### src/rtl/sy_ppl_mdu_sched.sv
// MDU issue scheduler: a one-entry holding register that releases mul/div requests only when
// the divider is free and the request's writeback slot on the shared GPR write port is clear.
module sy_ppl_mdu_sched #(
   parameter int unsigned DWTH        = 64,
   parameter int unsigned PHY_REG_WTH = 6,
   parameter int unsigned ROB_WTH     = 6,
   parameter int unsigned MUL_LAT     = 4,
   parameter int unsigned DIV_LAT     = 21
) (
   input  logic                   clk_i,
   input  logic                   rst_i,
   input  logic                   flush_i,
   input  logic                   req_vld_i,
   output logic                   req_rdy_o,
   input  logic [2:0]             req_opcode_i,
   input  logic                   req_rs1_sign_i,
   input  logic                   req_rs2_sign_i,
   input  logic [DWTH-1:0]        req_rs1_data_i,
   input  logic [DWTH-1:0]        req_rs2_data_i,
   input  logic [PHY_REG_WTH-1:0] req_rdst_idx_i,
   input  logic                   req_is_32_i,
   input  logic [ROB_WTH-1:0]     req_rob_idx_i,
   output logic                   mdu_en_o,
   output logic [2:0]             mdu_opcode_o,
   output logic                   mdu_rs1_sign_o,
   output logic                   mdu_rs2_sign_o,
   output logic [DWTH-1:0]        mdu_rs1_data_o,
   output logic [DWTH-1:0]        mdu_rs2_data_o,
   output logic [PHY_REG_WTH-1:0] mdu_rdst_idx_o,
   output logic                   mdu_is_32_o,
   output logic [ROB_WTH-1:0]     mdu_rob_idx_o,
   output logic                   div_busy_o,
   output logic [DIV_LAT-1:0]     wb_rsv_o
);

   localparam logic [2:0] OpMul  = 3'd0;
   localparam logic [2:0] OpMulh = 3'd1;
   localparam logic [2:0] OpDiv  = 3'd2;
   localparam logic [2:0] OpRem  = 3'd3;
   localparam int unsigned CntW  = $clog2(DIV_LAT);

   typedef enum logic {DivIdle, DivBusy} div_st_e;

   typedef struct packed {
      logic [2:0]             opcode;
      logic                   rs1_sign;
      logic                   rs2_sign;
      logic [DWTH-1:0]        rs1_data;
      logic [DWTH-1:0]        rs2_data;
      logic [PHY_REG_WTH-1:0] rdst_idx;
      logic                   is_32;
      logic [ROB_WTH-1:0]     rob_idx;
   } hold_t;

   logic              hold_vld_q, hold_vld_d;
   hold_t             hold_q, hold_d;
   // rsv_q[i]: a result writes back i cycles from now. Slot DIV_LAT is never set because the
   // longest op reserves DIV_LAT-1 one edge after issue, so it is not stored.
   logic [DIV_LAT-1:1] rsv_q, rsv_d;
   div_st_e           div_st_q, div_st_d;
   logic [CntW-1:0]   div_cnt_q, div_cnt_d;

   logic is_mul, is_div, can_issue, accept;

   always_comb begin
      is_mul    = (hold_q.opcode == OpMul) || (hold_q.opcode == OpMulh);
      is_div    = (hold_q.opcode == OpDiv) || (hold_q.opcode == OpRem);
      can_issue = hold_vld_q && !flush_i &&
                  ((is_mul && !rsv_q[MUL_LAT]) || (is_div && (div_st_q == DivIdle)));
      req_rdy_o = !flush_i && (!hold_vld_q || can_issue);
      accept    = req_vld_i && req_rdy_o;
   end

   always_comb begin
      hold_vld_d = hold_vld_q;
      hold_d     = hold_q;
      if (flush_i) begin
         hold_vld_d = 1'b0;
      end else if (accept) begin
         hold_vld_d = 1'b1;
         hold_d     = '{opcode:   req_opcode_i,
                        rs1_sign: req_rs1_sign_i,
                        rs2_sign: req_rs2_sign_i,
                        rs1_data: req_rs1_data_i,
                        rs2_data: req_rs2_data_i,
                        rdst_idx: req_rdst_idx_i,
                        is_32:    req_is_32_i,
                        rob_idx:  req_rob_idx_i};
      end else if (can_issue) begin
         hold_vld_d = 1'b0;
      end
   end

   always_comb begin
      rsv_d = {1'b0, rsv_q[DIV_LAT-1:2]};
      if (flush_i) begin
         rsv_d = '0;
      end else if (can_issue && is_mul) begin
         rsv_d[MUL_LAT-1] = 1'b1;
      end else if (can_issue && is_div) begin
         rsv_d[DIV_LAT-1] = 1'b1;
      end
   end

   always_comb begin
      div_st_d  = div_st_q;
      div_cnt_d = div_cnt_q;
      if (flush_i) begin
         div_st_d  = DivIdle;
         div_cnt_d = '0;
      end else begin
         unique case (div_st_q)
            DivIdle: begin
               if (can_issue && is_div) begin
                  div_st_d  = DivBusy;
                  div_cnt_d = CntW'(DIV_LAT - 1);
               end
            end
            DivBusy: begin
               div_cnt_d = div_cnt_q - 1'b1;
               if (div_cnt_q == CntW'(1)) div_st_d = DivIdle;
            end
            default: div_st_d = DivIdle;
         endcase
      end
   end

   always_ff @(posedge clk_i) begin
      if (rst_i) begin
         hold_vld_q <= 1'b0;
         rsv_q      <= '0;
         div_st_q   <= DivIdle;
         div_cnt_q  <= '0;
      end else begin
         hold_vld_q <= hold_vld_d;
         rsv_q      <= rsv_d;
         div_st_q   <= div_st_d;
         div_cnt_q  <= div_cnt_d;
      end
   end

   // Payload is qualified by hold_vld_q, so it needs no reset.
   always_ff @(posedge clk_i) begin
      hold_q <= hold_d;
   end

   assign mdu_en_o       = can_issue;
   assign mdu_opcode_o   = hold_q.opcode;
   assign mdu_rs1_sign_o = hold_q.rs1_sign;
   assign mdu_rs2_sign_o = hold_q.rs2_sign;
   assign mdu_rs1_data_o = hold_q.rs1_data;
   assign mdu_rs2_data_o = hold_q.rs2_data;
   assign mdu_rdst_idx_o = hold_q.rdst_idx;
   assign mdu_is_32_o    = hold_q.is_32;
   assign mdu_rob_idx_o  = hold_q.rob_idx;
   assign div_busy_o     = (div_st_q == DivBusy);
   assign wb_rsv_o       = {rsv_q, 1'b0};

endmodule

### config.mk
export PLATFORM = ihp-sg13g2
export DESIGN_NAME = sy_ppl_mdu_sched
export DESIGN_NICKNAME = d
export VERILOG_FILES = /design/src/rtl/sy_ppl_mdu_sched.sv
export SDC_FILE = /design/constraint.sdc
export NUM_CORES = 1
export LEC_CHECK = 0
export ABC_AREA = 1
export BUFFER_PORTS_ARGS = -buffer_cell sg13g2_buf_4
export CAP_MARGIN = 5
export CORE_ASPECT_RATIO = 0.9
export CORE_MARGIN = 25
export CORE_UTILIZATION = 47
export DETAILED_ROUTE_END_ITERATION = 10
export GPL_TIMING_DRIVEN = 0
export PLACE_DENSITY_LB_ADDON = 0.2
export SLEW_MARGIN = 20
export SYNTH_ARGS = -nofsm -noshare
export SYNTH_HDL_FRONTEND = slang
export SYNTH_SLANG_ARGS = --single-unit
### constraint.sdc
create_clock -name clk_i -period 2.35 [get_ports clk_i]
set_input_delay 0.3525 -clock clk_i [delete_from_list [all_inputs] [get_ports clk_i]]
set_output_delay 0.3525 -clock clk_i [all_outputs]
set_load 0.005 [all_outputs]
=== Yosys cells after proc, flatten, opt, wreduce, memory -nomap -nowiden ===
Index checks and enable logic that the tools add are counted.

* Add/sub/neg operators: 1
* Equal/unequal tests: 5
* Mux-type cells: 8
* Reductions and logical operators: 20
* Bitwise logic cells: 2

{| class="wikitable"
|+ Operators with widths
! cell !! count
|-
| $pmux 5 s2 || 1
|-
| $logic_and 1x1->1 || 8
|-
| $eq 3x2->1 const B || 2
|-
| $eq 5x1->1 const B || 1
|-
| $mux 1 || 5
|-
| $mux 5 || 1
|-
| $sub 5x1->5 const B || 1
|-
| $logic_or 1x1->1 || 4
|-
| $eq 3x1->1 const B || 1
|-
| $logic_not 1->1 || 3
|-
| $logic_not 3->1 || 1
|-
| $reduce_or 3->1 || 1
|-
| $ne 2x1->1 const B || 1
|-
| $not 1->1 || 2
|-
| $pmux 1 s2 || 1
|-
| $reduce_and 2->1 || 1
|-
| $reduce_bool 2->1 || 1
|-
| $reduce_or 2->1 || 1
|}

* Logic and storage cells: 49
* Bits in registers: 173

=== Depth between registers and ports, before layout ===
Gate-level depths: netlist of the first run.

* Word-level depth: 9
* Gate-level depth with buffers: 10
* Mapped depth without buffers: 8

=== Worst setup path after synthesis of the first run ===
No wires, ideal clock.

* Path type: reg2out
* From: reg div_st_q, in the netlist div_busy_o
* To: out req_rdy_o
* Stages on the path, launching flop included: 7
* Data required time: 1.997 ns
* Path slack: 1.335 ns
* Arrival time: 0.663 ns
* Buffers on the path: 1
* Path through: dfrbpq_1 > inv_4 > nand3_1 > nand2_1 > inv_1 > a21oi_2 > buf_1

* Cells in the longest elaborated chain, start to end: 6

{| class="wikitable"
|+ Ends and longest elaborated chain
! item !! line !! source
|-
| start: declaration || 60 || <nowiki>div_st_e div_st_q, div_st_d;</nowiki>
|-
| start signal: assignment || 132 || <nowiki>div_st_q <= DivIdle;</nowiki>
|-
| start signal: assignment || 137 || <nowiki>div_st_q <= div_st_d;</nowiki>
|-
| $not 1->1 || n/a ||
|-
| $logic_and 1x1->1 || 69 || <nowiki>((is_mul && !rsv_q[MUL_LAT]) || (is_div && (div_st_q == DivIdle)));</nowiki>
|-
| $logic_or 1x1->1 || 69 ||
|-
| $logic_and 1x1->1 || 68 || <nowiki>can_issue = hold_vld_q && !flush_i &&</nowiki>
|-
| $logic_or 1x1->1 || 70 || <nowiki>req_rdy_o = !flush_i && (!hold_vld_q || can_issue);</nowiki>
|-
| $logic_and 1x1->1 || 70 ||
|-
| end: declaration || 14 || <nowiki>output logic req_rdy_o,</nowiki>
|}

No other way between the ends.

=== Worst setup path after layout of the first run ===
* From: reg div_st_q, in the netlist div_busy_o
* To: reg hold_q (netlist bit mdu_rs2_data_o[12])

* Cells in the longest elaborated chain, start to end: 8

{| class="wikitable"
|+ Ends and longest elaborated chain
! item !! line !! source
|-
| $not 1->1 || n/a ||
|-
| $logic_and 1x1->1 || 69 ||
|-
| $logic_or 1x1->1 || 69 ||
|-
| $logic_and 1x1->1 || 68 ||
|-
| $logic_or 1x1->1 || 70 ||
|-
| $logic_and 1x1->1 || 70 ||
|-
| $logic_and 1x1->1 || 71 || <nowiki>accept = req_vld_i && req_rdy_o;</nowiki>
|-
| $reduce_and 2->1 (no source line) || n/a ||
|-
| end signal: assignment || 144 || <nowiki>hold_q <= hold_d;</nowiki>
|-
| end: declaration || 56 || <nowiki>hold_t hold_q, hold_d;</nowiki>
|}

No other way between the ends.
A chain may end at the register's enable or synchronous reset.

==> results.toml, run 1 <==
[floorplanning]
initial_core_util_pct = 48.1
core.rowCount = 41
die_x_um = 225
design.portCount = 320
floorplan.die_area_mm2 = 0.0468
fp.coreArea_mm2 = 0.0271
taps = 0
dieHeight_um = 208

[pwr]
power.share.combinational_pct = 11.3
net-switching-power_uw = 1480
p_leak_uw = 0.574
peak_supply_drop_mv = 14.2
report.power.total_uw = 8450
power_density_mw_per_mm2 = 406
p_seq_share_pct = 53.3
internal_power_uw = 6970
switching_share_pct = 17.5
clkPwrFrac_pct = 35.3

[synthesis]
yosysSeqAreaShare_pct = 65.1
yosysTopAreaCellShare_pct = 65.1
synth_simple_gate_area_share_pct = 29.5
synthesized_area_mm2 = 0.0130
synth_area_leader_cell = "sg13g2_dfrbpq_1"
synthFlopType = "sg13g2_dfrbpq_1"
synth_compound_gate_area_share_pct = 0.976
synthTopCellsByCount = "sg13g2_nand2_1 (301), sg13g2_dfrbpq_1 (173), sg13g2_nand3_1 (152)"
ys_ff_latch = 173
synth.area.mux_share_pct = 0
ys_top_cells_by_area = "sg13g2_dfrbpq_1 (65%), sg13g2_nand2_1 (17%), sg13g2_nand3_1 (11%)"
ys_warn_count = 1
synth.most_common_cell = "sg13g2_nand2_1"
synth_cells = 735
post_synth.cell_area_avg_um2 = 17.7
synthDistinctLibCells = 21
synthXorXnorAreaFrac_pct = 0.112
dominant_combinational_cell_family_by_area_after_synthesis = "simple AND/OR/NAND/NOR gates"

[min_path]
hold_path_class = "in2reg"
worst_hold_startpoint = "req_rs2_data_i[51]"

[sta]
hold_slack_ns = 0.152
final_hold_viol_count = 0
setup_viol_count_final = 0
timing.clock.skew_ns = 0.00363
timing_worst_slew_pin_value_ns = 0.279
drv_fanout = 1
fin_tns_setup_ns = 0
final.min_clock_period_ns = 1.65
timing.final.max_slew_violations = 0
max_slew_margin_pct = 88.9
max_freq_mhz = 605
rsz0062_at_grt = "no"
post-route-period-util_pct = 70.4
final.setup.worst_slack_ns = 0.696

[clock_tree]
cell_chosen_for_the_clock_root = "sg13g2_buf_8"
clock_latency_ns = 0.37
htree_num_levels = 5
post-cts-setup-buffer-count = 0
ctsLongestPathBuffers = 3
cts_hold_buf = 0
cts_made_buffers = 49
clock-sinks = 173
tritoncts = "built"
clk_pin_slew_worst_paths_ns = 0.03
cts_resized = 0

[critical_path]
worst_path_largest_cell_delay_ns = 0.25
required_ns = 2.60
cp-startpoint = "div_busy_o"
crit_family = "buffers and inverters"
timing.critical_path.mode_cell = "sg13g2_nand2_1"
critPathMaxFanout = 8
r2r_start = "div_busy_o"
critPathSlowestCell = "sg13g2_dfrbpq_1"
setup.worst_path.start_class = "register"
path_class = "reg2reg"
path_cells = "inv_4, nand3_1, nand2_1, inv_1, a21oi_2, nand2_2, buf_2, buf_1, buf_4, buf_1, nand2_1, nand2_1"
critical_path_data_arrival_time_ns = 1.91
worstPathBufferInverterCount = 6
endpoint_kind = "register"

[job]
maxCapViolations = 0

[detailed_routing]
detailedRoute.firstPassIterationCount = 6
post_drt_wl_per_cell_um = 27.4
route.metal4.wl_um = 438
ant_nets = 0
via_count = 6537
route.detailed.drc = 0
vias_per_cell = 4.89
drt_iter0_markers = 369
metal2Wirelength_um = 19800
drt-total-wl_um = 36600
detailroute.wirelength.metal3_um = 16300

[place]
placement.setup.worst_slack_ns = 0.659
place.detailed.hpwl_um = 30100
dp_cells = 1274
placement.io_buffers = 317
place_congestion = 0.606

[global_route]
groute.usage.overall_pct = 10.3
grt_max_degree = 17
first_global_vias = 6951
grt_first_pass_wirelength_um = 52800
globalRouteOverflowTotal = 0
antenna_found_initial = 0

[cells_and_area]
post_layout_net_count = 1475
area_growth_pct = 59.8
antennaDiodeCount = 0
finalNonFillerCells = 1336
layout.filler_cells = 1176
final_layout_size_suffix_gt1_share_pct = 29.9

[run_status]
outcome = "complete, but fails checks"
violations = "fanout limit"
-- area by class of cell --
class | count | area (um2) | share of cell area (%)
inverters | 10 | 59.9 | 0.288
multi-input cells | 498 | 3980 | 19.1
clock inverters | 13 | 70.8 | 0.340
tie cells | 174 | 1260 | 6.07
flip-flops and latches | 173 | 8480 | 40.7
clock buffers | 49 | 1500 | 7.23
repair buffers | 367 | 4960 | 23.9
plain buffers | 52 | 486 | 2.34
-- cells by family after synthesis --
logic type	count (synthesis)
compound gates	13
xor+xnor	1
buf+inv	62
flops	173
other cells	2
simple gates	484
-- power by group through the flow --
stage               Clock, uW  Sequential (uW)  Combinational, uW
detailed placement          0             4540                959
floorplan                   0             4510                270
finish                   2990             4510                959
CTS                      3010             4510                968
global route             3140             4530               1050
global placement            0             4520                919
-- metal layers --
layer / vias to the layer above / part of all wire [%] / track usage (%)
Metal1: 3532 / - / -
Metal2: 2910 / 54 / 25.6
Metal3: 93 / 45 / 16.5
Metal4: 2 / 1.2 / 0
Metal5: - / 0.019 / 0
-- sequential cells by signal (all words and copies together), names as in the netlist --
signal          cells
mdu_rs1_sign_o      1
mdu_is_32_o         1
rsv_q              20
mdu_rob_idx_o       6
mdu_opcode_o        3
mdu_rs2_sign_o      1
mdu_rs2_data_o     64
div_busy_o          1
hold_vld_q          1
mdu_rdst_idx_o      6
mdu_rs1_data_o     64
div_cnt_q           5
-- layout by cell type (no fill, tap or decap), drive strengths merged --
cell type / synthesis / final
inv: 10 / 23
nor3: 1 / 1
tielo: 1 / 1
nor2b: 20 / 20
o21ai: 4 / 4
nand2b: 1 / 1
xnor2: 1 / 1
buf: 52 / 468
nor2: 8 / 8
a21o: 1 / 1
nand2: 302 / 302
tiehi: 1 / 173
nand3: 152 / 152
a21oi: 8 / 8
dfrbpq: 173 / 173
-- worst min-delay path: stages --
cell            delay [ns]
sg13g2_buf_4          0.06
sg13g2_nand3_1        0.04
sg13g2_nand2_1        0.04
-- metrics by stage --
step | instance area, um2 | util (%)
after floorplan | 14300 | -
after global placement | 18900 | 69.7
after detailed placement | 19200 | 71.0
after CTS | 20800 | 76.8
after global routing | 20800 | 76.8
final | 20800 | 76.8
-- path summary, 6_finish.rpt --
check | end | slack (ns) | cells past startpoint
hold / removal | mdu_rs2_data_o[51] | 0.15 | 3
setup reg to reg | mdu_rs2_data_o[12] | 0.70 | 12
setup / recovery | mdu_rs2_data_o[12] | 0.70 | 12
hold reg to reg | rsv_q[1] | 0.27 | 1
(Power assumes the default switching activity.)
==> inputs of run 2 (changes only) <==
--- a/config.mk
+++ b/config.mk
@@ -10,7 +10,7 @@
 export CAP_MARGIN = 5
 export CORE_ASPECT_RATIO = 0.9
 export CORE_MARGIN = 25
-export CORE_UTILIZATION = 47
+export CORE_UTILIZATION = 44
 export DETAILED_ROUTE_END_ITERATION = 10
 export GPL_TIMING_DRIVEN = 0
 export PLACE_DENSITY_LB_ADDON = 0.2
==> constraint.sdc (replaced) <==
create_clock -name clk_i -period 1.5 [get_ports clk_i]
set_input_delay 0.225 -clock clk_i [delete_from_list [all_inputs] [get_ports clk_i]]
set_output_delay 0.225 -clock clk_i [all_outputs]
set_load 0.005 [all_outputs]
==> run 2 against run 1 <==
Compared with the run above: the flow still finishes with violations (fanout limit); non-clock buffer count rose by 14; cell area grew 0.92%; wire length is 1.4% higher; critical path type is now reg2out.
==> results.toml, run 2 (synthesis results as in run 1) <==
[pwr]
switching_share_pct = 17.7
net-switching-power_uw = 2350
p_leak_uw = 0.657
power.share.combinational_pct = 11.5
clkPwrFrac_pct = 35.3
internal_power_uw = 10900
power_density_mw_per_mm2 = 633
p_seq_share_pct = 53.1
peak_supply_drop_mv = 31.1

[floorplanning]
design.portCount = 320
fp.coreArea_mm2 = 0.0287
core.rowCount = 42
floorplan.die_area_mm2 = 0.0493
initial_core_util_pct = 45.4
die_x_um = 231
taps = 0
dieHeight_um = 213

[critical_path]
required_ns = 1.27
critPathSlowestCell = "sg13g2_dfrbpq_2"
path_cells = "inv_4, nand3_1, nand2_2, inv_2, a21oi_2, buf_2, buf_8, buf_8"
timing.critical_path.mode_cell = "sg13g2_buf_8"
setup.worst_path.start_class = "register"
worst_path_largest_cell_delay_ns = 0.19
path_class = "reg2out"
critPathMaxFanout = 7
crit_family = "buffers and inverters"
endpoint_kind = "output pin"
worstPathBufferInverterCount = 5
critical_path_data_arrival_time_ns = 1.19

[sta]
post-route-period-util_pct = 94.0
final.min_clock_period_ns = 1.41
final.setup.worst_slack_ns = 0.0895
hold_slack_ns = 0.0282
final_hold_viol_count = 0
max_freq_mhz = 709
max_slew_margin_pct = 90.8
drv_fanout = 1
timing.final.max_slew_violations = 0
timing_worst_slew_pin_value_ns = 0.230
rsz0062_at_grt = "yes"
timing.clock.skew_ns = 0.00513
setup_viol_count_final = 0

[place]
post_dp_cell_area_mm2 = 0.0192
place_congestion = 0.597
placement.setup.worst_slack_ns = -0.199
place.detailed.hpwl_um = 30500
placement.io_buffers = 317

[clock_tree]
clk_pin_slew_worst_paths_ns = 0.03
clock-sinks = 173
clock_latency_ns = 0.37
cell_chosen_for_the_clock_root = "sg13g2_buf_8"
tritoncts = "built"
htree_num_levels = 5
cts_made_buffers = 49
cts_hold_buf = 0
ctsLongestPathBuffers = 3

[cells_and_area]
layout.filler_cells = 1307
antennaDiodeCount = 0
area_growth_pct = 61.3
post_layout_net_count = 1489
top_library_cells_by_usage_in_the_layout_fill_and_taps_aside = "sg13g2_buf_4 (328), sg13g2_nand2_1 (299), sg13g2_tiehi (173)"
postLayoutCellArea_mm2 = 0.0210
final_layout_size_suffix_gt1_share_pct = 31.7
most_common_library_cell_in_the_layout_ignoring_fill_and_taps = "sg13g2_buf_4"

[detailed_routing]
drt-total-wl_um = 37100
detailedRoute.firstPassIterationCount = 4
vias_per_cell = 4.83
drt_iter0_markers = 326
ant_nets = 0
route.detailed.drc = 0
post_drt_wl_per_cell_um = 27.5
via_count = 6515

[run_status]
outcome = "complete, but fails checks"
violations = "fanout limit"

[job]
maxCapViolations = 0

[global_route]
groute.usage.overall_pct = 9.75
grt_first_pass_wirelength_um = 53100
first_global_vias = 6872
globalRouteOverflowTotal = 0
grt_max_degree = 17
antenna_found_initial = 0

[min_path]
hold_path_class = "in2reg"
[run 2: cell types whose count changed in the layout (fill, tap and decap cells not counted), sizes merged]
cell / before / now
buf: 468 / 482
[run 2: what timing repair did]
| item | CTS | global route |
|---|---|---|
| pin swaps | 2 | 3 |
| gates resized for setup | 16 | 17 |
| setup endpoints to repair | 107 | 95 |
| setup buffers | 2 | 12 |
[run 2: power by group through the flow]
stage / sequential, uW / clock, uW / combinational (uW)
6_report: 7060 / 4700 / 1530
3_3_place_gp: 7080 / 0 / 1450
5_1_grt: 7100 / 4940 / 1670
2_1_floorplan: 7060 / 0 / 422
3_5_place_dp: 7100 / 0 / 1510
4_1_cts: 7060 / 4740 / 1530
[run 2: worst paths after layout]
kind | startpoint | to | slack, ns | cells after the start
worst min-delay path | req_rs2_data_i[18] | mdu_rs2_data_o[18] | 0.03 | 3
worst min register to register | rsv_q[2] | rsv_q[1] | 0.27 | 1
worst max register to register | div_busy_o | mdu_rs2_data_o[36] | 0.13 | 11
worst max-delay path | div_busy_o | req_rdy_o | 0.09 | 8
[run 2: layer usage]
layer	GRT usage, %	up-vias	routed length, um
Metal3	16.0	82	16600
Metal1	-	3545	-
Metal4	0.0444	2	534
Metal2	23.9	2886	19900
Metal5	0	-	35
[run 2: worst register-to-register path, stage by stage, from the launching register on]
cell,delay [ns]
sg13g2_dfrbpq_2,0.19
sg13g2_inv_4,0.04
sg13g2_nand3_1,0.08
sg13g2_nand2_2,0.06
sg13g2_inv_2,0.03
sg13g2_a21oi_2,0.13
sg13g2_buf_2,0.15
sg13g2_buf_4,0.14
sg13g2_buf_2,0.10
sg13g2_buf_2,0.12
sg13g2_nand3_1,0.11
sg13g2_nand2_1,0.07
[run 2: layout make-up]
cell class,instances,area (um2),share of cell area (%)
repair buffers,381,5140,24.5
multi-input cells,498,3980,19.0
clock inverters,13,70.8,0.337
tie cells,174,1260,6.02
inverters,10,63.5,0.303
plain buffers,52,488,2.33
flip-flops and latches,173,8480,40.4
clock buffers,49,1500,7.17
[run 2: per-stage QoR]
step                utilization, %  power [uW]  setup TNS (ns)  instances
finish                        73.3       13300               0       1350
global route                  73.3       13700         -0.0346       1350
CTS                           72.8       13300         -0.0120       1338
detailed placement            67.1        8610          -12.44       1274
global placement              65.8        8530               0       1224
floorplan                        -        7490               0        907
